[config.mk]
export PLATFORM = asap7
export DESIGN_NAME = lane_gather_reg
export DESIGN_NICKNAME = d
export VERILOG_FILES = /design/src/rtl/lane_gather_pkg.sv /design/src/rtl/lane_gather_reg.sv
export SDC_FILE = /design/constraint.sdc
export NUM_CORES = 1
export LEC_CHECK = 0
export BUFFER_PORTS_ARGS = -buffer_cell BUFx4_ASAP7_75t_R
export CAP_MARGIN = 25
export CORE_ASPECT_RATIO = 1.4
export CORE_UTILIZATION = 35
export CORNER = BC
export CTS_BUF_LIST = BUFx4_ASAP7_75t_R
export CTS_CLUSTER_SIZE = 40
export DETAILED_ROUTE_END_ITERATION = 10
export HOLD_SLACK_MARGIN = 8.0
export PLACE_DENSITY_LB_ADDON = 0.12
export SLEW_MARGIN = 20
export SYNTH_ARGS = -nofsm -noshare
export SYNTH_HDL_FRONTEND = slang
export SYNTH_SLANG_ARGS = --single-unit
[constraint.sdc]
# times in ps, capacitances in fF
create_clock -name clk -period 250 [get_ports clk]
set_input_delay 12.5 -clock clk [delete_from_list [all_inputs] [get_ports clk]]
set_output_delay 12.5 -clock clk [all_outputs]
set_load 10 [all_outputs]
[src/rtl/lane_gather_pkg.sv]
// Shared types and helpers for the lane gather register.
//
// Contents
//   lg_state_e   : FILL (collecting narrow words) / HOLD (packed word presented)
//   lg_cnt_w     : width of a counter that must hold the values 0..n
//   lg_lane_idx  : maps a fill counter value to the physical lane it writes.
//                  The mapping is its own inverse, so it also maps a lane back
//                  to the counter value that writes it.
package lane_gather_pkg;

    typedef enum logic {
        FILL = 1'b0,
        HOLD = 1'b1
    } lg_state_e;

    function automatic int lg_cnt_w(input int n);
        return $clog2(n + 1);
    endfunction

    // lsb_first=1: word k goes to lane k; otherwise word k goes to lane n-1-k.
    function automatic int lg_lane_idx(input int cnt, input int num_lanes, input bit lsb_first);
        return lsb_first ? cnt : (num_lanes - 1 - cnt);
    endfunction

endpackage

[src/rtl/lane_gather_reg.sv]
// lane_gather_reg
//   Packs NUM_LANES narrow words, accepted one per cycle over a valid/ready
//   handshake, into one wide register. The packed word is presented both as a
//   flat bus and as per-lane slices of the same storage. A flush pulse closes
//   a partially filled word early; unfilled lanes then read 0.
//
// Parameters
//   LANE_W     bits per input word / output lane
//   NUM_LANES  words per packed output word (>= 2)
//   LSB_FIRST  1: first word lands in lane 0; 0: first word lands in lane NUM_LANES-1
//
// Ports
//   clk, rst              clock, synchronous active-high reset
//   in_valid/in_ready     narrow input handshake, in_data is the word
//   flush                 close the current partial word
//   out_valid/out_ready   packed output handshake
//   out_data              packed word, flat
//   out_lanes             packed word, one element per lane
//   out_count             number of filled lanes in the presented word
//   out_parity            (only with LANE_GATHER_PARITY_EN defined) even parity
//                         per lane, registered with the lane data; 0 for unfilled lanes
//
// Build option
//   LANE_GATHER_PARITY_EN  adds the out_parity port and its registers.
//
// Streaming: while a word is held, in_ready follows out_ready, so the first
// word of the next packet is captured in the same cycle the held word drains.
module lane_gather_reg
    import lane_gather_pkg::*;
#(
    parameter int LANE_W    = 8,
    parameter int NUM_LANES = 4,
    parameter int LSB_FIRST = 1
) (
    input  logic                          clk,
    input  logic                          rst,
    input  logic                          in_valid,
    output logic                          in_ready,
    input  logic [LANE_W-1:0]             in_data,
    input  logic                          flush,
    output logic                          out_valid,
    input  logic                          out_ready,
    output logic [NUM_LANES*LANE_W-1:0]   out_data,
    output logic [LANE_W-1:0]             out_lanes [NUM_LANES],
    output logic [lg_cnt_w(NUM_LANES)-1:0] out_count
`ifdef LANE_GATHER_PARITY_EN
    ,
    output logic [NUM_LANES-1:0]          out_parity
`endif
);

    localparam int CNT_W = lg_cnt_w(NUM_LANES);
    localparam logic [CNT_W-1:0] LAST_CNT = CNT_W'(NUM_LANES - 1);
    localparam logic [CNT_W-1:0] FULL_CNT = CNT_W'(NUM_LANES);

    localparam logic [0:0] ST_FILL = FILL;
    localparam logic [0:0] ST_HOLD = HOLD;

    logic [0:0]       state_reg;
    logic [0:0]       state_next;
    logic [CNT_W-1:0] cnt_reg;
    logic [CNT_W-1:0] cnt_next;
    logic [CNT_W-1:0] count_reg;
    logic [CNT_W-1:0] count_next;

    logic             accept;
    logic [CNT_W-1:0] filled;
    logic             load_en;
    logic [CNT_W-1:0] load_cnt;
    logic             clear_all;

    assign in_ready = (state_reg == ST_FILL) || out_ready;
    assign accept   = in_valid && in_ready;

    // Lanes filled once this cycle's word (if any) is taken into account.
    assign filled   = cnt_reg + CNT_W'(accept);

    always_comb begin
        state_next = state_reg;
        cnt_next   = cnt_reg;
        count_next = count_reg;
        load_en    = 1'b0;
        load_cnt   = cnt_reg;
        clear_all  = 1'b0;

        if (state_reg == ST_FILL) begin
            load_en  = accept;
            load_cnt = cnt_reg;
            if (accept && (cnt_reg == LAST_CNT)) begin
                state_next = ST_HOLD;
                count_next = FULL_CNT;
                cnt_next   = '0;
            end else if (flush && (filled != '0)) begin
                // Early close; lanes beyond 'filled' are still zero from the
                // last drain or reset.
                state_next = ST_HOLD;
                count_next = filled;
                cnt_next   = '0;
            end else begin
                cnt_next = filled;
            end
        end else begin
            // HOLD: flush has no effect; the word is already closed.
            if (out_ready) begin
                state_next = ST_FILL;
                count_next = '0;
                clear_all  = 1'b1;
                // A word accepted in the drain cycle opens the next packet.
                load_en    = accept;
                load_cnt   = '0;
                cnt_next   = CNT_W'(accept);
            end
        end
    end

    always_ff @(posedge clk) begin
        if (rst) begin
            state_reg <= ST_FILL;
            cnt_reg   <= '0;
            count_reg <= '0;
        end else begin
            state_reg <= state_next;
            cnt_reg   <= cnt_next;
            count_reg <= count_next;
        end
    end

    assign out_valid = (state_reg == ST_HOLD);
    assign out_count = count_reg;

    // One register per lane. Each lane knows at elaboration time which counter
    // value addresses it, so the write decode is a simple compare per lane.
    // A load takes priority over the drain-time clear so a word captured in
    // the drain cycle survives.
    genvar gi;
    generate
        for (gi = 0; gi < NUM_LANES; gi++) begin : g_lane
            localparam logic [CNT_W-1:0] SLOT =
                CNT_W'(lg_lane_idx(gi, NUM_LANES, LSB_FIRST != 0));

            logic [LANE_W-1:0] data_reg;
            logic              wr_en;

            assign wr_en = load_en && (load_cnt == SLOT);

            always_ff @(posedge clk) begin
                if (rst) begin
                    data_reg <= '0;
                end else if (wr_en) begin
                    data_reg <= in_data;
                end else if (clear_all) begin
                    data_reg <= '0;
                end
            end

            assign out_lanes[gi]                   = data_reg;
            assign out_data[gi*LANE_W +: LANE_W]   = data_reg;

`ifdef LANE_GATHER_PARITY_EN
            logic par_reg;

            always_ff @(posedge clk) begin
                if (rst) begin
                    par_reg <= 1'b0;
                end else if (wr_en) begin
                    par_reg <= ^in_data;
                end else if (clear_all) begin
                    par_reg <= 1'b0;
                end
            end

            assign out_parity[gi] = par_reg;
`endif
        end
    endgenerate

endmodule

==> impl_results.md, run 1 <==
- Sw Share: 0.333
- Hpwl dp: 510 µm
- FMAX: 5010 MHz
- Startpoint types: flip-flop
- I/O pin total: a little over 80
- Fin crit period: 200 ps
- Synthesized instance count: ~260
- Clk network pwr share: 0.245
- Worst endpoint required time: 284 ps
- N_diodes: 0
- Initial DRC Count: 66
- First-pass detailed-route iteration total: 2
- RSZ-0062 raised after global routing: no
- Routability cong.: a little over 0.5
- CP Capture Type: flip-flop
- Final ANT Viol Nets: 0
- Via count: 2354
- Crit path max-delay family: flip-flops
- Layout cell share with drive strength beyond 1: 0.491
- Vias in the first global route: 2200
- Clk sink count: 39
- Wl on M2: 249 µm
- Largest fanout on the critical path: 16
- Num CTS Buffers: 5
- Seq cells post-synth: 39
- Switch Pwr: 175 µW
- Int Power: 350 µW
- Max VDD drop: around 0.0029 V
- Layout Skew: between 2 and 3 ps
- CTS root buf: BUFx4
- Largest net degree at the start of global routing: 23
- MaxCap Viol Count: 0
- Final net count: 331
- Most area-consuming cells after synthesis: DFFHQNx1 37%, BUFx2 10%, OA211x2 9.5%, INVx1 6.0%, NAND2x1 4.8%
- Crit path DAT: 234 ps
- Cell count along the critical path: 5
- Largest stage delay on the critical path: 68 ps
- Clk Latency, worst-skew pair: 41 ps
- Rows: 40
- Final setup violation count: 0
- Hold Crit Class: input port to flip-flop
- GRT overflow: 0
- Avg Cell Area, Syn: 0.120 µm²
- Power density over the cells: 13200 mW/mm²
- Netlist cell types: 26
- Critical Path End: g_lane[3].data_reg[2]
- Combinational power share: 0.274
- CTS resizes: 0
- DR vias/cell: 5.91
- Top cell type's share of synthesized area: 0.370
- Core Region: roughly 85 µm²
- Routed wire per std cell: between 1.5 and 2 µm
- Depth of the most critical reg-to-reg path: 5
- # port buffers: just over 80
- LEAKAGE: 26.5 nW
- CTS Buffer Depth: 2
- Setup TNS: 0 ps
- Critical Path Source: out_valid
- Die area: 130 µm²
- Fraction of registers with async set/reset: 0
- CTS tree: done
- Critical path type: flip-flop to flip-flop
- R2R Path End: g_lane[3].data_reg[2]
- Crit path max-delay cell type: DFFHQNx1
- Starting Density: 0.361
- CP bufs+invs: 1
- Final wirelength: 675 µm
- CP cell instances: OAI21x1 -> OR4x1 -> BUFx3 -> NAND2x1 -> OA211x2
- Seq pwr share: 0.482
- Worst slew margin: 0.678
- Reg-to-reg startpoint: out_valid
- FF-to-FF setup slack: 50 ps
- Layout area overhead: 29.1%
- Die Width: 9.92 µm
- H-tree levels: 2
- Status: finished, final reports clean
- Prevailing post-synth register cell: DFFHQNx1
- Cell accounting for the most synthesized area: DFFHQNx1
- Synthesized area: 30.7 µm²
- Worst-margin pin slew: 103 ps
- Largest register FFs: 32
- Hold WS: 8.77 ps
- Crit share post-route: 0.799
- Die height: about 13 µm
- Register area share after synthesis: 0.370
- Post-Syn Nets: 270
- Synthesis Warnings: 1
- Total track usage: 0.0623
- Drt drc: 0
- Final Max Tran Viols: 0
- Final hold violations: 0
- Worst-path clk slew: between 15 and 20 ps
- Setup Buffers After CTS: 0
- Wire length on M4: ~63 µm
- M3 wire length: 318 µm
- Hold_buf cts: 15
- First-pass GRT wire length: 1.04 mm
## synth_stat cells, drive strengths merged, types with 2 or more instances
master and number:
BUF 48, OR3 12, OAI21 4, AND4 2, AND3 11, OA211 25, INV 43, AND2 5
AOI211 8, AOI21 10, DFFHQN 39, NAND2 17, NOR2 2, OA21 11, XNOR2 2, AO21 13
## per-stage QoR
step	power, mW	cells	util	cell area (µm²)	worst slack [ps]
final	0.525	398	0.466	39.7	50.2
after floorplan	0.370	257	-	30.7	69.9
after detailed placement	0.401	374	0.444	37.8	50.8
after CTS	0.528	396	0.464	39.5	53.4
after global routing	0.538	398	0.466	39.7	45.8
after global placement	0.401	374	0.444	37.8	51.0
## per-layer routing
layer | vias up | part of all wire | global-route usage
M1 | 943 | - | -
M3 | 134 | 0.47 | 0.126
M5 | 0 | 0.064 | 0.0300
M7 | - | 0 | 0
M6 | 0 | 0 | 0
M2 | 1226 | 0.37 | 0.127
M4 | 51 | 0.093 | 0.0222
## cell families after synthesis
group                  Yosys count  synth area share
XOR/XNOR                         2            0.0104
buffers and inverters           91             0.188
AO/OA/AOI/OAI                   73             0.280
AND/OR/NAND/NOR                 52             0.151
flip-flops                      39             0.370
## how the worst min path moves through the flow
stage                    start                    end  depth (start not counted)
floorplan           in_data[0]  g_lane[1].data_reg[0]                          2
global placement           rst             cnt_reg[1]                          2
detailed placement         rst             cnt_reg[1]                          2
CTS                 in_data[0]  g_lane[1].data_reg[0]                          4
global route        in_data[1]  g_lane[1].data_reg[1]                          4
finish              in_data[1]  g_lane[1].data_reg[1]                          4
## power by group through the flow
stage / clock (mW) / sequential [mW] / combinational (mW)
floorplan: 0 / 0.258 / 0.111
detailed placement: 0 / 0.262 / 0.139
global placement: 0 / 0.262 / 0.139
CTS: 0.131 / 0.253 / 0.144
finish: 0.128 / 0.253 / 0.144
global route: 0.137 / 0.253 / 0.148
## worst min-delay path, cell delays in order
cell and delay [ps]:
BUFx2 10, BUFx4 20, NAND2x1 11, AOI21x1 8
## area by class of cell
class | instances | area (µm²)
sequential | 39 | 11.4
clock inverter | 2 | 0.117
fill | 479 | 45.5
timing repair buffer | 102 | 9.86
multi-input combinational | 127 | 13.6
inverter | 43 | 1.90
tap | 80 | 2.33
clock buffer | 5 | 0.510
## cell usage in the layout, fill, tap and decap left out, types with 3 or more instances in the layout
cell      synthesis  routed
OA211x2          25      25
AO21x1           11      11
INVx2             1       3
OAI21x1           4       4
BUFx4             0      86
BUFx2            42      17
BUFx3             3       4
AOI211x1          8       8
INVx1            42      42
OA21x2           11      11
DFFHQNx1         39      39
AND3x1           11      11
AND2x2            5       5
OR3x1            12      12
NAND2x1          17      17
AOI21x1          10      10
No activity file was read; power rests on OpenSTA's default activity.
==> run 2, diff against run 1 <==
clock period = 200 ps   (was 250 ps; I/O delays follow)
==> run 2 against run 1 <==
Compared with the run above:
- critical path depth fell by 1
- via count rose by 3.5%
- sequential share of layout area fell by 0.77 points
- core utilization rose by 1.3 points
- setup slack got worse by 37 ps
- die area did not move
- non-clock buffer count rose by 12
- count of clock-buffer cells in the layout did not move
- total power rose by 28%
- clock skew fell by 0.50 ps
- critical path type is now flip-flop to output pin
- largest cell class unchanged
- highest routed layer unchanged
==> impl_results.md, run 2 (synthesis results as in run 1) <==
- Status: finished, final reports clean
- CTS resizes: 0 (unchanged)
- Hold Crit Class: input port to flip-flop
- Worst slew margin: 0.790 (+0.113)
- Num CTS Buffers: 5 (unchanged)
- Final setup violation count: 0 (unchanged)
- Rows: 40 (unchanged)
- Final wirelength: 711 µm (+5.3%)
- CTS Buffer Depth: 2 (unchanged)
- R2R Path End: g_lane[2].data_reg[6]
- Fin crit period: 186 ps
- Crit share post-route: 0.932
- Layout Skew: 2.05 ps (-0.499 ps)
- # port buffers: 81 (unchanged)
- Power density over the cells: 16500 mW/mm² (+25%)
- Core Region: 85.1 µm² (unchanged)
- Vias in the first global route: 2290 (+4.1%)
- Startpoint types: flip-flop
- H-tree levels: 2 (unchanged)
- Max VDD drop: 0.00351 V (+19%)
- Critical Path Source: out_valid
- Hpwl dp: 522 µm (+2.4%)
- Routability cong.: 0.514 (+0.21%)
- Reg-to-reg startpoint: out_valid
- Routed wire per std cell: 1.73 µm (+2.0%)
- CTS tree: done
- Crit path DAT: 176 ps (-57 ps)
- First-pass GRT wire length: 1.11 mm (+7.2%)
- Largest register FFs: 32 (unchanged)
- MaxCap Viol Count: 0 (unchanged)
- Clk Latency, worst-skew pair: 42 ps (about the same)
- Die area: 130 µm² (unchanged)
- First-pass detailed-route iteration total: 3 (+1)
- Critical path type: flip-flop to output pin
- GRT overflow: 0 (unchanged)
- Worst endpoint required time: 190 ps (-94 ps)
- Final ANT Viol Nets: 0 (unchanged)
- Critical Path End: in_ready
- Via count: 2436 (+3.5%)
- Setup Buffers After CTS: 0 (unchanged)
- Layout cell share with drive strength beyond 1: 0.511 (+0.0200)
- FMAX: 5360 MHz
- CTS root buf: BUFx4
- Setup TNS: 0 ps (unchanged)
- Die height: 13.1 µm (unchanged)
- Clk sink count: 39 (unchanged)
- Layout area overhead: 32.6%
- LEAKAGE: 27.5 nW (+4.0%)
- Most common cell after layout, fill and taps aside: BUFx4
- Largest net degree at the start of global routing: 23 (unchanged)
- Place WS: 11.5 ps (-39.3 ps)
- N_diodes: 0 (unchanged)
- Worst-margin pin slew: 67.1 ps (-36.0 ps)
- Die Width: 9.92 µm (unchanged)
- CP Capture Type: output pin
- Initial DRC Count: 24 (-64%)
- DR vias/cell: 5.93 (+0.21%)
- Depth of the most critical reg-to-reg path: 4 (-1)
- Final net count: 343 (+3.6%)
- Post-route setup slack: 13.6 ps (-36.7 ps)
- Number of fill cells: 465 (-2.9%)
- Largest fanout on the critical path: 8 (-8)
- Drt drc: 0 (unchanged)
- FF-to-FF setup slack: 15 ps (-35 ps)
- RSZ-0062 raised after global routing: no
- Worst-path clk slew: 18 ps (about the same)
- Final hold violations: 0 (unchanged)
- Hold_buf cts: 23 (+8)
- I/O pin total: 82 (unchanged)
- Final Max Tran Viols: 0 (unchanged)
- Starting Density: 0.361 (unchanged)
- Total track usage: 0.0674 (+0.00506)
- Most frequent cells in the layout: 86 x BUFx4, 42 x INVx1, 39 x DFFHQNx1
[run 2: changes by cell type in the layout (fill, tap and decap cells not counted)]
| cell | before | now |
|---|---|---|
| BUFx2 | 17 | 23 |
| BUFx6f | 0 | 1 |
| BUFx3 | 4 | 9 |
| INVx3 | 0 | 1 |
[run 2: metrics by stage]
step | instances | util | hold slack [ps] | total power, mW | cell area (µm²)
6_report | 411 | 0.479 | 9.98 | 0.674 | 40.8
5_1_grt | 411 | 0.479 | 9.09 | 0.690 | 40.8
4_1_cts | 411 | 0.479 | 9.59 | 0.678 | 40.8
3_5_place_dp | 380 | 0.451 | 32.2 | 0.506 | 38.4
3_3_place_gp | 380 | 0.451 | 31.9 | 0.506 | 38.4
2_1_floorplan | 257 | - | 15.2 | 0.462 | 30.7
[run 2: area by class of cell]
cell class	instances	area, µm²	share of cell area
clock buffers	5	0.510	0.0125
clock inverters	3	0.190	0.00465
inverters	43	1.90	0.0465
multi-input cells	127	13.6	0.333
flip-flops and latches	39	11.4	0.279
well taps	80	2.33	0.0572
repair buffers	114	10.9	0.267
[run 2: per-layer routing]
layer | global-route usage | wire length [µm]
M2 | 0.134 | 256
M3 | 0.143 | 357
M4 | 0.0222 | 59
M5 | 0.0286 | 38
M6 | 0 | 0
M7 | 0 | 0
[run 2: how the worst min path moves through the flow]
stage / end / start / cells after the start / slack, ps
finish: g_lane[0].data_reg[6] / in_data[6] / 4 / 10
global route: g_lane[0].data_reg[6] / in_data[6] / 4 / 9
CTS: g_lane[0].data_reg[6] / in_data[6] / 4 / 10
detailed placement: cnt_reg[1] / rst / 2 / 32
global placement: g_lane[1].data_reg[3] / rst / 2 / 32
floorplan: g_lane[1].data_reg[0] / in_data[0] / 2 / 15
[run 2: worst max-delay path, stage by stage, from the launching register on]
cell,delay [ps]
DFFHQNx1,54
BUFx3,24
NOR2x1,14
INVx1,13
BUFx4,27
[run 2: power by group]
group	switching, mW	leakage [nW]	internal [mW]
sequential	0.00724	6.41	0.306
combinational	0.117	20.6	0.0736
clock	0.104	0.495	0.0660
==> run 3, diff against run 2 <==
CORE_MARGIN = 1.2   (was not set)
==> run 3 against run 2 <==
Compared with the run above:
- maximum frequency grew 0.29%
- sequential share of layout area decreased by 0.060 points
- largest power group unchanged
- sequential power hardly changed
- global-route usage down 0.41 points
- highest routed layer unchanged
- worst hold slack worse by 0.66 ps
- combinational power about the same
- clock power about the same
- total power about the same
- clock skew about the same
- register-to-register slack better by 2 ps
- first-iteration DRC count grew 33%
- cell area grew 0.21%
==> impl_results.md, run 3 (synthesis results as in run 1) <==
- Final Max Tran Viols: 0 (unchanged)
- Pwr Total: 674 µW (about the same)
- R2R Path End: g_lane[2].data_reg[3]
- Routability cong.: 0.530 (+3.2%)
- First-pass detailed-route iteration total: 3 (unchanged)
- Die height: 13.5 µm (+3.1%)
- Power density over the cells: 16500 mW/mm² (-0.20%)
- Vias in the first global route: 2275 (-0.66%)
- CTS root buf: BUFx4
- Drt drc: 0 (unchanged)
- Most frequent cells in the layout: 86 x BUFx4, 42 x INVx1, 39 x DFFHQNx1
- Layout cell share with drive strength beyond 1: 0.512 (+0.00147)
- GRT overflow: 0 (unchanged)
- Final setup violation count: 0 (unchanged)
- Setup TNS: 0 ps (unchanged)
- Startpoint types: flip-flop
- Routed wire per std cell: 1.75 µm (+1.0%)
- Core Region: 84.6 µm² (-0.68%)
- Crit share post-route: 0.930 (-0.00270)
- Seq pwr share: 0.465 (about the same)
- CP Capture Type: output pin
- Final hold violations: 0 (unchanged)
- RSZ-0062 raised after global routing: no
- Final ANT Viol Nets: 0 (unchanged)
- Switch Pwr: 228 µW (-0.19%)
- Max VDD drop: 0.00465 V (+33%)
- DR vias/cell: 5.83 (-1.6%)
- Most common cell after layout, fill and taps aside: BUFx4
- Wire length on M4: 40 µm (-32%)
- First-pass GRT wire length: 1.12 mm (+0.99%)
- Crit path DAT: 176 ps (about the same)
- M3 wire length: 364 µm (+2.0%)
- Sw Share: 0.338 (-0.000702)
- Final net count: 344 (+0.29%)
- Worst slew margin: 0.790 (about the same)
- Wl on M2: 272 µm (+6.3%)
- FF-to-FF setup slack: 17 ps (+2 ps)
- Reg-to-reg startpoint: out_valid
- Hold WS: 9.32 ps (-0.657 ps)
- Via count: 2402 (-1.4%)
- I/O pin total: 82 (unchanged)
- Layout Skew: 2.05 ps (+0.0000600 ps)
- CTS Buffer Depth: 2 (unchanged)
- Die area: 139 µm² (+7.2%)
- Starting Density: 0.363 (+0.00249)
- FMAX: 5380 MHz (+0.29%)
- Worst endpoint required time: 190 ps (about the same)
- Largest net degree at the start of global routing: 20 (-13%)
- Critical path type: flip-flop to output pin
- # port buffers: 81 (unchanged)
- Depth of the most critical reg-to-reg path: 4 (unchanged)
- H-tree levels: 2 (unchanged)
- Largest register FFs: 32 (unchanged)
- N_diodes: 0 (unchanged)
- Layout area overhead: 32.9%
- Hold endpoint: g_lane[0].data_reg[7]
- Die Width: 10.3 µm (+4.0%)
- Clk Latency, worst-skew pair: 41 ps (about the same)
- CTS resizes: 0 (unchanged)
- Worst-margin pin slew: 67.1 ps (+0.0279 ps)
- LEAKAGE: 27.6 nW (+0.33%)
- Int Power: 447 µW (+0.12%)
- Hpwl dp: 552 µm (+5.7%)
- CTS tree: done
- Worst hold path startpoint: in_data[7]
- Combinational power share: 0.283 (about the same)
- Num CTS Buffers: 5 (unchanged)
- Largest fanout on the critical path: 8 (unchanged)
- Status: finished, final reports clean
- Final wirelength: 720 µm (+1.3%)
- MaxCap Viol Count: 0 (unchanged)
- Hold depth: 4 (unchanged)
- Clk sink count: 39 (unchanged)
- Initial DRC Count: 32 (+33%)
- Hold Crit Class: input port to flip-flop
- Rows: 40 (unchanged)
- Clk network pwr share: 0.251 (about the same)
- Design Area, Final: 40.9 µm² (+0.21%)
- Fin util: 0.483 (+0.00434)
- Worst-path clk slew: 19 ps (about the same)
- Area post-placement: 38.5 µm² (+0.23%)
- Fin crit period: 186 ps (-0.540 ps)
- Total track usage: 0.0633 (-0.00411)
run 3: cell count changes in the layout (fill, tap and decap cells not counted), sizes merged:
cell  previous run  this run
BUF            119       120
run 3: what timing repair did:
| item | 4_1_cts | 5_1_grt |
|---|---|---|
| setup buffers | 0 | 0 |
| endpoints found under the hold margin | 36 | 0 |
| hold buffers | 23 | 0 |
run 3: how the worst max path moves through the flow:
stage / startpoint / end / slack [ps]
2_1_floorplan: out_valid / g_lane[2].data_reg[0] / 20
3_3_place_gp: out_valid / g_lane[2].data_reg[3] / 16
3_5_place_dp: out_valid / g_lane[2].data_reg[3] / 12
4_1_cts: out_valid / in_ready / 14
5_1_grt: out_valid / in_ready / 9
6_report: out_valid / in_ready / 14
run 3: layout make-up:
type / instances / area [µm²]
flip-flops and latches: 39 / 11.4
clock buffers: 5 / 0.510
clock inverters: 3 / 0.190
multi-input cells: 127 / 13.6
repair buffers: 115 / 11.0
well taps: 80 / 2.33
inverters: 43 / 1.90
fillers: 477 / 43.7
run 3: layer usage:
layer,GRT usage,vias to the layer above,part of all wire
M1,-,970,-
M3,0.135,124,0.51
M7,0,-,0
M2,0.127,1254,0.38
M5,0.0275,0,0.058
M4,0.0173,54,0.056
M6,0,0,0
run 3: per-stage QoR:
| step | setup slack (ps) | cells |
|---|---|---|
| 3_5_place_dp | 12.3 | 381 |
| 3_3_place_gp | 16.1 | 381 |
| 6_report | 14.1 | 412 |
| 4_1_cts | 14.2 | 412 |
| 5_1_grt | 8.72 | 412 |
| 2_1_floorplan | 19.9 | 257 |
run 3: power groups by stage:
| stage | Sequential (mW) | Combinational [mW] | Clock, mW |
|---|---|---|---|
| floorplan | 0.323 | 0.139 | 0 |
| global placement | 0.325 | 0.182 | 0 |
| detailed placement | 0.325 | 0.182 | 0 |
| CTS | 0.314 | 0.192 | 0.171 |
| global route | 0.314 | 0.197 | 0.180 |
| finish | 0.314 | 0.191 | 0.170 |
run 3: critical path, stage by stage, from the launching register on:
cell and delay [ps]:
DFFHQNx1 54, BUFx3 24, NOR2x1 14, INVx1 13, BUFx4 27
